This run uses the ASAP7 PDK with modified .lib files. The gates' delay, capacitance and power values were changed, so the results differ from those of the original ASAP7. The other PDK files (.lef, .gds, wire RC) are unchanged.

$ cat src/rtl/imem_loader.sv
// Boot-time IMEM loader: packs a little-endian byte stream into 32-bit words,
// writes them to consecutive word addresses and holds the core in reset until done.
//
// state   | meaning
// IDLE    | waiting for the first byte of an image
// COLLECT | accumulating bytes of the current word
// WRITE   | one-cycle IMEM write of the assembled word
// DONE    | image loaded, core released from reset
// ERROR   | image exceeded IMEM capacity, core held in reset
module imem_loader #(
  parameter int ADDR_WIDTH = 32,
  parameter int WORD_COUNT = 64,
  parameter int CNT_WIDTH  = 7
) (
  input  logic                  clk,
  input  logic                  reset,
  input  logic                  s_valid,
  output logic                  s_ready,
  input  logic [7:0]            s_data,
  input  logic                  s_last,
  input  logic                  start,
  output logic                  imem_we,
  output logic [ADDR_WIDTH-1:0] imem_addr,
  output logic [31:0]           imem_wdata,
  output logic                  cpu_reset_n,
  output logic                  load_done,
  output logic                  overflow_err,
  output logic [CNT_WIDTH-1:0]  word_count
);

  typedef enum logic [2:0] {
    IDLE    = 3'd0,
    COLLECT = 3'd1,
    WRITE   = 3'd2,
    DONE    = 3'd3,
    ERROR   = 3'd4
  } state_t;

  state_t               state, state_next;
  logic [1:0]           lane;
  logic [CNT_WIDTH-1:0] word_idx;
  logic [31:0]          buffer;
  logic [31:0]          buf_merged;
  logic                 wr_last;
  logic                 xfer;
  logic                 full;

  assign s_ready    = (state == IDLE) || (state == COLLECT);
  assign xfer       = s_valid && s_ready;
  assign full       = (word_idx == CNT_WIDTH'(WORD_COUNT));
  assign word_count = word_idx;

  always_comb begin
    buf_merged = buffer;
    buf_merged[{lane, 3'b000} +: 8] = s_data;
  end

  always_comb begin
    state_next = state;
    case (state)
      IDLE, COLLECT: begin
        if (xfer) begin
          if (full)
            state_next = ERROR;
          else if ((lane == 2'd3) || s_last)
            state_next = WRITE;
          else
            state_next = COLLECT;
        end
      end
      WRITE:       state_next = wr_last ? DONE : COLLECT;
      DONE, ERROR: if (start) state_next = IDLE;
      default:     state_next = IDLE;
    endcase
  end

  always_ff @(posedge clk or posedge reset) begin
    if (reset) state <= IDLE;
    else       state <= state_next;
  end

  always_ff @(posedge clk or posedge reset) begin
    if (reset) begin
      lane         <= 2'd0;
      word_idx     <= '0;
      buffer       <= 32'd0;
      wr_last      <= 1'b0;
      imem_we      <= 1'b0;
      imem_addr    <= '0;
      imem_wdata   <= 32'd0;
      cpu_reset_n  <= 1'b0;
      load_done    <= 1'b0;
      overflow_err <= 1'b0;
    end else begin
      imem_we <= 1'b0;
      case (state)
        IDLE, COLLECT: begin
          if (xfer && full) begin
            // Byte past capacity is dropped; nothing is written.
            overflow_err <= 1'b1;
          end else if (xfer) begin
            buffer  <= buf_merged;
            lane    <= lane + 2'd1;
            wr_last <= s_last;
            if (state_next == WRITE) begin
              imem_we    <= 1'b1;
              imem_addr  <= ADDR_WIDTH'(word_idx) << 2;
              imem_wdata <= buf_merged;
            end
          end
        end
        WRITE: begin
          word_idx <= word_idx + 1'b1;
          buffer   <= 32'd0;
          lane     <= 2'd0;
          if (wr_last) begin
            load_done   <= 1'b1;
            cpu_reset_n <= 1'b1;
          end
        end
        DONE, ERROR: begin
          if (start) begin
            lane         <= 2'd0;
            word_idx     <= '0;
            buffer       <= 32'd0;
            wr_last      <= 1'b0;
            load_done    <= 1'b0;
            overflow_err <= 1'b0;
            cpu_reset_n  <= 1'b0;
          end
        end
        default: ;
      endcase
    end
  end

endmodule

$ cat config.mk
export PLATFORM = asap7
export DESIGN_NAME = imem_loader
export DESIGN_NICKNAME = d
export VERILOG_FILES = /design/src/rtl/imem_loader.sv
export SDC_FILE = /design/constraint.sdc
export NUM_CORES = 1
export LEC_CHECK = 0
export ABC_AREA = 1
export BUFFER_PORTS_ARGS = -buffer_cell BUFx2_ASAP7_75t_R
export CAP_MARGIN = 0
export CORE_UTILIZATION = 40
export CORNER = TC
export DETAILED_ROUTE_END_ITERATION = 6
export HOLD_SLACK_MARGIN = 10.0
export SYNTH_ARGS = -nofsm -noshare
export SYNTH_HDL_FRONTEND = slang
export SYNTH_SLANG_ARGS = --single-unit
export TC_NLDM_LIB_FILES = /design/modified/asap7sc7p5t_AO_RVT_TT_nldm_211120.lib /design/modified/asap7sc7p5t_INVBUF_RVT_TT_nldm_220122.lib /design/modified/asap7sc7p5t_OA_RVT_TT_nldm_211120.lib /design/modified/asap7sc7p5t_SIMPLE_RVT_TT_nldm_211120.lib /design/modified/asap7sc7p5t_SEQ_RVT_TT_nldm_220123.lib
$ cat constraint.sdc
# times in ps, capacitances in fF
create_clock -name clk -period 560 [get_ports clk]
set_clock_uncertainty 10 [all_clocks]
set_input_delay 28 -clock clk [delete_from_list [all_inputs] [get_ports clk]]
set_output_delay 28 -clock clk [all_outputs]
set_load 0.5 [all_outputs]
$ cat asap7_excerpts/config.mk
# Some lines of asap7/config.mk
# A value set with ?= is a default, which the design's own settings replace.
export DONT_USE_CELLS          = *x1p*_ASAP7* *xp*_ASAP7*
export DONT_USE_CELLS          += SDF* ICG*
export IO_PLACER_H             ?= M4
export IO_PLACER_V             ?= M5
export MIN_ROUTING_LAYER       ?= M2
export MIN_CLK_ROUTING_LAYER   ?= M4
export MAX_ROUTING_LAYER       ?= M7
$ cat asap7_excerpts/tech.lef
# Some lines of asap7/lef/asap7_tech_1x_201209.lef
LAYER M1
  TYPE ROUTING ;
  DIRECTION VERTICAL ;
  PITCH 0.036 ;
  WIDTH 0.018 ;
END M1
LAYER M2
  TYPE ROUTING ;
  DIRECTION HORIZONTAL ;
  WIDTH 0.018 ;
  PITCH 0.045 0.036 ;
END M2
LAYER M3
  TYPE ROUTING ;
  DIRECTION VERTICAL ;
  PITCH 0.036 ;
  WIDTH 0.018 ;
END M3
LAYER M4
  TYPE ROUTING ;
  DIRECTION HORIZONTAL ;
  PITCH 0.048 ;
  WIDTH 0.024 ;
END M4
LAYER M5
  TYPE ROUTING ;
  DIRECTION VERTICAL ;
  PITCH 0.048 ;
  WIDTH 0.024 ;
END M5
LAYER M6
  TYPE ROUTING ;
  DIRECTION HORIZONTAL ;
  PITCH 0.064 ;
  WIDTH 0.032 ;
END M6
LAYER M7
  TYPE ROUTING ;
  DIRECTION VERTICAL ;
  PITCH 0.064 ;
  WIDTH 0.032 ;
  TYPE ROUTING ;
  DIRECTION VERTICAL ;
END M7
# Some lines of asap7/lef/asap7sc7p5t_28_R_1x_220121a.lef
SITE asap7sc7p5t
  CLASS CORE ;
  SIZE 0.054 BY 0.270 ;
END asap7sc7p5t
$ cat asap7_excerpts/setRC.tcl
# Some lines of asap7/setRC.tcl
# kohm/um and fF/um, for estimates until the routed wires are extracted.
set_layer_rc -layer M2 -resistance 4.62311E-02 -capacitance 1.84542E-01
set_layer_rc -layer M3 -resistance 3.63251E-02 -capacitance 1.53955E-01
set_layer_rc -layer M4 -resistance 2.03083E-02 -capacitance 1.89434E-01
set_layer_rc -layer M5 -resistance 1.93005E-02 -capacitance 1.71593E-01
set_layer_rc -layer M6 -resistance 1.18619E-02 -capacitance 1.76146E-01
set_layer_rc -layer M7 -resistance 1.25311E-02 -capacitance 1.47030E-01
set_wire_rc -signal -resistance 3.23151E-02 -capacitance 1.73323E-01
set_wire_rc -clock -resistance 5.13971E-02 -capacitance 1.44549E-01
$ cat asap7_excerpts/modified/cells.lib
/* Modified .lib (not the original ASAP7 values) */
/* Excerpt of the modified library that the flow read. Cells: for some kinds of gate, the type with
   the most total area after synthesis. Some cells of the worst setup path after layout are
   included. Some of that path's arcs have their delay table, with only the index points near the
   path's slews and loads. Of an arc's conditions, only those that set its delay on the path are
   kept. Further tables are examples, with their first few index points only. All files have the
   units and conditions of the first. Other cells, attributes and tables are omitted. */
/* /design/modified/asap7sc7p5t_AO_RVT_TT_nldm_211120.lib (modified) */
library (asap7sc7p5t_AO_RVT_TT_nldm_211120) {
  delay_model : table_lookup;
  capacitive_load_unit (1,ff);
  leakage_power_unit : "1pW";
  time_unit : "1ps";
  voltage_unit : "1V";
  nom_voltage : 0.7;
  lu_table_template (delay_template_7x7_x1) {
    variable_1 : input_net_transition;
    variable_2 : total_output_net_capacitance;
  }
  power_lut_template (power_template_7x7_x1) {
    variable_1 : input_transition_time;
    variable_2 : total_output_net_capacitance;
  }
  cell (AOI21x1_ASAP7_75t_R) {
    area : 0.11664;
    leakage_power () {
      value : 101.567;
    }
    pin (Y) {
      direction : output;
      function : "(!A1 * !B) + (!A2 * !B)";
      timing () {
        related_pin : "B";
        timing_sense : negative_unate;
        timing_type : combinational;
        when : "(A1 * !A2)";
        cell_rise (delay_template_7x7_x1) {
          index_1 ("10, 20");
          index_2 ("0.36, 0.72");
          values ( \
            "5.66759, 6.46476", \
            "7.19241, 8.18433" \
          );
        }
      }
      internal_power () {
        related_pin : "B";
        when : "(!A1 * !A2)";
        rise_power (power_template_7x7_x1) {
          index_1 ("5, 10, 20");
          index_2 ("0.36, 0.72, 1.44");
          values ( \
            "0.235901, 0.239572, 0.244051", \
            "0.230558, 0.235124, 0.239254", \
            "0.230315, 0.230258, 0.231691" \
          );
        }
      }
    }
    pin (A1) {
      direction : input;
      capacitance : 1.17927;
    }
    pin (A2) {
      direction : input;
      capacitance : 1.02109;
    }
    pin (B) {
      direction : input;
      capacitance : 1.20243;
    }
  }
}
/* /design/modified/asap7sc7p5t_INVBUF_RVT_TT_nldm_220122.lib (modified) */
library (asap7sc7p5t_INVBUF_RVT_TT_nldm_211120) {
  lu_table_template (delay_template_7x7_x1) {
    variable_1 : input_net_transition;
    variable_2 : total_output_net_capacitance;
  }
  cell (BUFx2_ASAP7_75t_R) {
    area : 0.0729;
    leakage_power () {
      value : 99.591;
    }
    pin (Y) {
      direction : output;
      function : "A";
    }
    pin (A) {
      direction : input;
      capacitance : 0.646478;
    }
  }
  cell (BUFx3_ASAP7_75t_R) {
    area : 0.08748;
    pin (Y) {
      direction : output;
      function : "A";
      timing () {
        related_pin : "A";
        timing_sense : positive_unate;
        timing_type : combinational;
        cell_rise (delay_template_7x7_x1) {
          index_1 ("80, 160, 320");
          index_2 ("11.52, 23.04");
          values ( \
            "48.412, 64.0988", \
            "58.4324, 74.0654", \
            "71.6486, 87.1748" \
          );
        }
      }
    }
    pin (A) {
      direction : input;
      capacitance : 0.761804;
    }
  }
  cell (INVx1_ASAP7_75t_R) {
    area : 0.04374;
    leakage_power () {
      value : 25.5794;
    }
    pin (Y) {
      direction : output;
      function : "!A";
      timing () {
        related_pin : "A";
        timing_sense : negative_unate;
        timing_type : combinational;
        cell_fall (delay_template_7x7_x1) {
          index_1 ("20, 40");
          index_2 ("1.44, 2.88");
          values ( \
            "7.48961, 10.305", \
            "9.98066, 13.7666" \
          );
        }
      }
    }
    pin (A) {
      direction : input;
      capacitance : 0.663323;
    }
  }
}
/* /design/modified/asap7sc7p5t_OA_RVT_TT_nldm_211120.lib (modified) */
library (asap7sc7p5t_OA_RVT_TT_nldm_211120) {
  lu_table_template (delay_template_7x7_x1) {
    variable_1 : input_net_transition;
    variable_2 : total_output_net_capacitance;
  }
  cell (OAI21x1_ASAP7_75t_R) {
    area : 0.11664;
    leakage_power () {
      value : 93.857;
    }
    pin (Y) {
      direction : output;
      function : "(!A1 * !A2) + (!B)";
      timing () {
        related_pin : "A1";
        timing_sense : negative_unate;
        timing_type : combinational;
        cell_rise (delay_template_7x7_x1) {
          index_1 ("5, 10, 20");
          index_2 ("0.72, 1.44, 2.88");
          values ( \
            "7.64538, 9.75424, 13.9395", \
            "8.76796, 10.898, 15.1097", \
            "11.0964, 13.337, 17.5634" \
          );
        }
      }
    }
    pin (A1) {
      direction : input;
      capacitance : 1.41275;
    }
    pin (A2) {
      direction : input;
      capacitance : 1.20967;
    }
    pin (B) {
      direction : input;
      capacitance : 1.58838;
    }
  }
}
/* /design/modified/asap7sc7p5t_SIMPLE_RVT_TT_nldm_211120.lib (modified) */
library (asap7sc7p5t_SIMPLE_RVT_TT_nldm_211120) {
  lu_table_template (delay_template_7x7_x1) {
    variable_1 : input_net_transition;
    variable_2 : total_output_net_capacitance;
  }
  power_lut_template (power_template_7x7_x1) {
    variable_1 : input_transition_time;
    variable_2 : total_output_net_capacitance;
  }
  cell (AND3x1_ASAP7_75t_R) {
    area : 0.08748;
    leakage_power () {
      value : 50.38;
    }
    pin (Y) {
      direction : output;
      function : "(A * B * C)";
      timing () {
        related_pin : "A";
        timing_sense : positive_unate;
        timing_type : combinational;
        cell_rise (delay_template_7x7_x1) {
          index_1 ("5, 10, 20");
          index_2 ("0.72, 1.44");
          values ( \
            "17.5226, 20.5485", \
            "18.5592, 21.623", \
            "20.8521, 23.8278" \
          );
        }
      }
    }
    pin (A) {
      direction : input;
      capacitance : 0.572062;
    }
    pin (B) {
      direction : input;
      capacitance : 0.536425;
    }
    pin (C) {
      direction : input;
      capacitance : 0.535721;
    }
  }
  cell (NAND2x1_ASAP7_75t_R) {
    area : 0.08748;
    leakage_power () {
      value : 54.7413;
    }
    pin (Y) {
      direction : output;
      function : "(!A) + (!B)";
    }
    pin (A) {
      direction : input;
      capacitance : 1.04959;
    }
    pin (B) {
      direction : input;
      capacitance : 1.04975;
    }
  }
  cell (NAND2x2_ASAP7_75t_R) {
    area : 0.1458;
    pin (Y) {
      direction : output;
      function : "(!A) + (!B)";
      timing () {
        related_pin : "A";
        timing_sense : negative_unate;
        timing_type : combinational;
        cell_rise (delay_template_7x7_x1) {
          index_1 ("10, 20, 40");
          index_2 ("23.04, 46.08, 92.16");
          values ( \
            "30.9553, 56.5029, 107.665", \
            "33.0359, 58.5379, 109.696", \
            "37.1633, 62.8348, 113.847" \
          );
        }
      }
    }
    pin (A) {
      direction : input;
      capacitance : 2.03737;
    }
    pin (B) {
      direction : input;
      capacitance : 2.16189;
    }
  }
  cell (NOR2x1_ASAP7_75t_R) {
    area : 0.08748;
    leakage_power () {
      value : 64.009;
    }
    pin (Y) {
      direction : output;
      function : "(!A * !B)";
      timing () {
        related_pin : "B";
        timing_sense : negative_unate;
        timing_type : combinational;
        cell_rise (delay_template_7x7_x1) {
          index_1 ("80, 160");
          index_2 ("0.72, 1.44, 2.88");
          values ( \
            "10.5472, 13.9697, 19.2394", \
            "13.3911, 17.9572, 25.1286" \
          );
        }
      }
      internal_power () {
        related_pin : "B";
        rise_power (power_template_7x7_x1) {
          index_1 ("5, 10, 20");
          index_2 ("0.72, 1.44, 2.88");
          values ( \
            "0.16878, 0.172088, 0.174465", \
            "0.163429, 0.168519, 0.169931", \
            "0.159755, 0.162467, 0.16548" \
          );
        }
      }
    }
    pin (A) {
      direction : input;
      capacitance : 0.951292;
    }
    pin (B) {
      direction : input;
      capacitance : 0.966321;
    }
  }
  cell (OR4x1_ASAP7_75t_R) {
    area : 0.10206;
    leakage_power () {
      value : 36.419;
    }
    pin (Y) {
      direction : output;
      function : "(A) + (B) + (C) + (D)";
      timing () {
        related_pin : "A";
        timing_sense : positive_unate;
        timing_type : combinational;
        cell_rise (delay_template_7x7_x1) {
          index_1 ("5, 10");
          index_2 ("0.72, 1.44, 2.88");
          values ( \
            "9.17762, 11.2623, 15.2219", \
            "10.3302, 12.405, 16.3683" \
          );
        }
      }
    }
    pin (A) {
      direction : input;
      capacitance : 0.673678;
    }
    pin (B) {
      direction : input;
      capacitance : 0.623596;
    }
    pin (C) {
      direction : input;
      capacitance : 0.618988;
    }
    pin (D) {
      direction : input;
      capacitance : 0.640972;
    }
  }
  cell (TIEHIx1_ASAP7_75t_R) {
    area : 0.04374;
    leakage_power () {
      value : 0.499795;
    }
    pin (H) {
      direction : output;
      function : "1";
    }
  }
  cell (XOR2x2_ASAP7_75t_R) {
    area : 0.16038;
    leakage_power () {
      value : 174.685;
    }
    pin (Y) {
      direction : output;
      function : "(A * !B) + (!A * B)";
      timing () {
        related_pin : "A";
        timing_sense : positive_unate;
        timing_type : combinational;
        when : "!B";
        cell_rise (delay_template_7x7_x1) {
          index_1 ("5, 10, 20");
          index_2 ("1.44, 2.88, 5.76");
          values ( \
            "21.5015, 25.1481, 31.3977", \
            "22.6275, 26.2716, 32.5211", \
            "24.7153, 28.3424, 34.5701" \
          );
        }
      }
    }
    pin (A) {
      direction : input;
      capacitance : 0.874795;
    }
    pin (B) {
      direction : input;
      capacitance : 0.923429;
    }
  }
}
/* /design/modified/asap7sc7p5t_SEQ_RVT_TT_nldm_220123.lib (modified) */
library (asap7sc7p5t_SEQ_RVT_TT_nldm_220123) {
  lu_table_template (delay_template_7x7) {
    variable_1 : input_net_transition;
    variable_2 : total_output_net_capacitance;
  }
  power_lut_template (passive_power_template_7x1) {
    variable_1 : input_transition_time;
  }
  cell (DFFASRHQNx1_ASAP7_75t_R) {
    area : 0.37908;
    leakage_power () {
      value : 196.217;
    }
    pin (QN) {
      direction : output;
      function : "IQN";
      timing () {
        related_pin : "CLK";
        timing_sense : non_unate;
        timing_type : rising_edge;
        cell_rise (delay_template_7x7) {
          index_1 ("20, 40");
          index_2 ("0.72, 1.44, 2.88");
          values ( \
            "47.9112, 52.3331, 59.5798", \
            "52.6534, 57.0618, 64.3178" \
          );
        }
      }
    }
    pin (CLK) {
      direction : input;
      capacitance : 0.416609;
      internal_power () {
        when : "(!D * !RESETN * !SETN * !QN)";
        rise_power (passive_power_template_7x1) {
          index_1 ("5, 10, 20");
          values ( \
            "0.234972, 0.232415, 0.228121" \
          );
        }
      }
    }
    pin (D) {
      direction : input;
      capacitance : 0.505511;
    }
    pin (RESETN) {
      direction : input;
      capacitance : 0.665811;
    }
    pin (SETN) {
      direction : input;
      capacitance : 0.971505;
    }
    ff (IQN,IQNN) {
      clear : "!SETN";
      clocked_on : "CLK";
      next_state : "!D";
      preset : "!RESETN";
    }
  }
}
Results with the modified .lib:
* Cells and area after synthesis, for the excerpt's cell types
** Cells by type
- DFFASRHQNx1 :: number 87, total area 32.980 µm²
- NOR2x1 :: number 168, total area 14.697 µm²
- AOI21x1 :: number 87, total area 10.148 µm²
- INVx1 :: number 122, total area 5.336 µm²
- BUFx2 :: number 44, total area 3.208 µm²
- NAND2x1 :: number 12, total area 1.050 µm²
- BUFx3 :: number 7, total area 0.612 µm²
- OAI21x1 :: number 3, total area 0.350 µm²
- XOR2x2 :: number 1, total area 0.160 µm²
- NAND2x2 :: number 1, total area 0.146 µm²
- OR4x1 :: number 1, total area 0.102 µm²
- AND3x1 :: number 1, total area 0.087 µm²
- TIEHIx1 :: number 1, total area 0.044 µm²
- other types (9) :: number 86, total area 13.282 µm²
- total :: number 621, total area 82.202 µm²

* Slew, load and delay along the final worst setup path
Extracted parasitics: loads include the wires, and delays are computed at the effective capacitance, not at the whole load.
** Launch
- Path kind :: register to register
- Launch clock arrival :: 67.4 ps
** Arc by arc
- DFFASRHQNx1 :: pins CLK -> QN, transitions rise -> rise, wire delay to the input 0.0 ps, input slew 25.2 ps, fanout 3, output load 2.67 fF, cell delay 59.7 ps
- NOR2x1 :: pins A -> Y, transitions rise -> fall, wire delay to the input 0.2 ps, input slew 32.2 ps, fanout 26, output load 28.93 fF, cell delay 52.3 ps
- NOR2x1 :: pins B -> Y, transitions fall -> rise, wire delay to the input 9.3 ps, input slew 121.9 ps, fanout 2, output load 1.36 fF, cell delay 15.6 ps
- INVx1 :: pins A -> Y, transitions rise -> fall, wire delay to the input 0.0 ps, input slew 20.0 ps, fanout 1, output load 1.99 fF, cell delay 8.5 ps
- NAND2x2 :: pins A -> Y, transitions fall -> rise, wire delay to the input 0.1 ps, input slew 10.2 ps, fanout 69, output load 76.56 fF, cell delay 79.8 ps
- BUFx3 :: pins A -> Y, transitions rise -> rise, wire delay to the input 5.6 ps, input slew 214.1 ps, fanout 12, output load 12.92 fF, cell delay 64.2 ps
- NOR2x1 :: pins B -> Y, transitions rise -> fall, wire delay to the input 1.0 ps, input slew 47.3 ps, fanout 1, output load 1.27 fF, cell delay 10.4 ps
- AOI21x1 :: pins B -> Y, transitions fall -> rise, wire delay to the input 0.1 ps, input slew 10.7 ps, fanout 1, output load 0.58 fF, cell delay 6.3 ps
** At the end point
- Arrival :: 380.6 ps
- Required time :: 602.5 ps
- Path slack :: 221.9 ps

Results with the modified .lib:
==> impl_metrics.tcl <==
set metrics [dict create \
    drtIter0Drc 122 \
    drt-m2-wl_um 598 \
    post-route-util_pct 47.2 \
    critical_path_arrival_ps 381 \
    fin_hold_ws_ps 12.1 \
    vias 5391 \
    reg2reg_to "imem_addr[3]$_DFFE_PP0P_" \
    cts.sinks 87 \
    crit_path_end "imem_addr[3]$_DFFE_PP0P_" \
    setup_tns_ps 0 \
    synth.most_common_cell "NOR2x1" \
    insertion_delay_ps 69 \
    p_leak_nw 37.4 \
    rows 52 \
    final_cell_count_no_fill 897 \
    dpl.cell_count 845 \
    cp-start-kind "register" \
    syn_area_per_cell_um2 0.132 \
    chipWidth_um 16.3 \
    cts_buffers 9 \
    core_area_um2 200 \
    timing.fmax_mhz 2960 \
    cts_resized 0 \
    regToRegSetupSlack_ps 222 \
    fin_area_um2 94.5 \
    setup_viol 0 \
    slew_violations 0 \
    run_status "completed" \
    ys.flop_type "DFFASRHQNx1" \
    n_fill_cell 1084 \
    cts-root-buf "BUFx4" \
    nets 802 \
    die_y_um 16.3 \
    required_ps 602 \
    grt_pass1_wl_mm 2.54 \
    post-route-period-util_pct 60.4 \
    die_area_um2 267 \
    route.m3.wl_um 755 \
    maxCapViolCount 0 \
    ys_types 22 \
    rr_worst_depth 7 \
    p_total_mw 1.13 \
    r2r_start "lane[0]$_DFFE_PP0P_" \
    dp_slack_ps 223 \
    synth_area_leaders "DFFASRHQNx1 40%, NOR2x1 18%, AOI21x1 12%" \
    globalplace.congestion 0.531 \
    slew_headroom_pct 30.5 \
    rsz0062_at_grt "false" \
    yosysTopAreaCellShare_pct 40.1 \
    ys_seq_area_share_pct 40.1 \
    yosys.area.top_type "DFFASRHQNx1" \
    overflow 0 \
    syn_area_um2 82.2 \
    p_per_area_mw_per_mm2 12000 \
    dpl.hpwl_mm 1.02 \
    cts_tree "built" \
    hold_path.class "input port to asynchronous set/reset pin" \
    synthCells 621 \
    drc 0 \
    crit_fanout 69 \
    first_pass_iters 2 \
    path_clk_slew_ps 25 \
    grt_max_degree 88 \
    wl_m4_um 100 \
    cts.path.max_buffers 2 \
    htreeDepth 3 \
    end_kind "register" \
    initial_core_util_pct 41.1 \
    routed_wl_mm 1.52 \
    ant_nets 0 \
    numPortBuffers 63 \
    tightest_slew_ps 222 \
    vdd_drop_max_mv 3.49 \
    crit_type "register to register" \
    hold_buffers 37 \
    antenna_cells 0 \
    fin_crit_ps 338 \
    drive_gt1_share_pct 15.9 \
    wl_per_cell_um 1.70 \
    area.growth.synth_to_final_pct 14.9 \
    ys_top_cells_by_count "168 x NOR2x1, 122 x INVx1, 87 x AOI21x1, 87 x DFFASRHQNx1, 44 x BUFx2" \
    grt_pass1_vias 5347 \
    startpoint "lane[0]$_DFFE_PP0P_" \
    pin_count 89 \
    ys_seq_elements 87 \
    grt.total_usage_pct 7.33 \
    placed_cell_area_um2 90.4 \
    cts_setup_buffers 0 \
    hold_violations 0 \
    async_flop_share_pct 100 \
    routed_via_density 6.01 \
    ys_warn_count 1 \
    setup_ws_ps 222 \
]
[logic make-up after synthesis]
group	count (synthesis)	share of synthesized area, %
AND/OR/NAND/NOR	230	28.7
buffers and inverters	179	12.0
XOR/XNOR	1	0.195
AO/OA/AOI/OAI	122	18.9
other	2	0.106
flip-flops	87	40.1
[flip-flops by register name, summed over array words and instances (netlist names)]
name	cells
load_done	1
buffer	32
imem_wdata	32
imem_we	1
word_count	7
lane	2
overflow_err	1
state	3
wr_last	1
imem_addr	7
[routing by layer]
metal / vias to the layer above / global-route usage, % / part of all wire [%]
M2: 2991 / 16.1 / 39
M6: 0 / 0 / 0
M5: 0 / 2.86 / 4.6
M1: 2102 / - / -
M7: - / 0 / 0
M3: 229 / 14.9 / 50
M4: 69 / 1.97 / 6.6
[worst max-delay path: stages, from the launching register on]
cell         delay (ps)
DFFASRHQNx1          60
NOR2x1               52
NOR2x1               16
INVx1                 9
NAND2x2              80
BUFx3                64
NOR2x1               10
AOI21x1               6
[power breakdown]
group          leakage (nW)  switching [mW]  internal, mW
sequential             10.8          0.0660         0.284
combinational          25.6           0.458         0.233
clock                  1.06          0.0586        0.0325
total                  37.4           0.582         0.550
[layout by cell type, fill, tap and decap left out]
cell         count
NOR2x1         168
INVx1          121
BUFx2          101
AOI21x1         87
DFFASRHQNx1     87
TIEHIx1         87
NOR3x1          40
TIELOx1         25
AOI211x1        24
NAND2x1         12
BUFx4            9
AO21x1           7
INVx2            6
NAND3x1          4
NOR2x2           3
OAI21x1          3
BUFx3            2
NAND2x2          1
AND3x1           1
XOR2x2           1
AO31x2           1
OR4x1            1
BUFx5            1
INVx3            1
[final cells by class]
type	instances	area [um^2]	share of cell area, %
multi-input combinational	353	39.3	41.6
sequential	87	33.0	34.9
timing repair buffer	102	7.46	7.90
inverter	124	5.47	5.79
tie	112	4.90	5.19
tap	104	3.03	3.21
clock buffer	11	1.11	1.17
clock inverter	4	0.248	0.262
[worst min path at each step]
stage	to	slack (ps)
after floorplan	wr_last$_DFFE_PP0P_	17
after global placement	imem_wdata[3]$_DFFE_PP0P_	35
after detailed placement	imem_wdata[2]$_DFFE_PP0P_	35
after CTS	buffer[6]$_DFFE_PP0P_	10
after global routing	buffer[6]$_DFFE_PP0P_	11
final	imem_wdata[20]$_DFFE_PP0P_	12
Note: power is estimated with default switching activity, not from simulation.
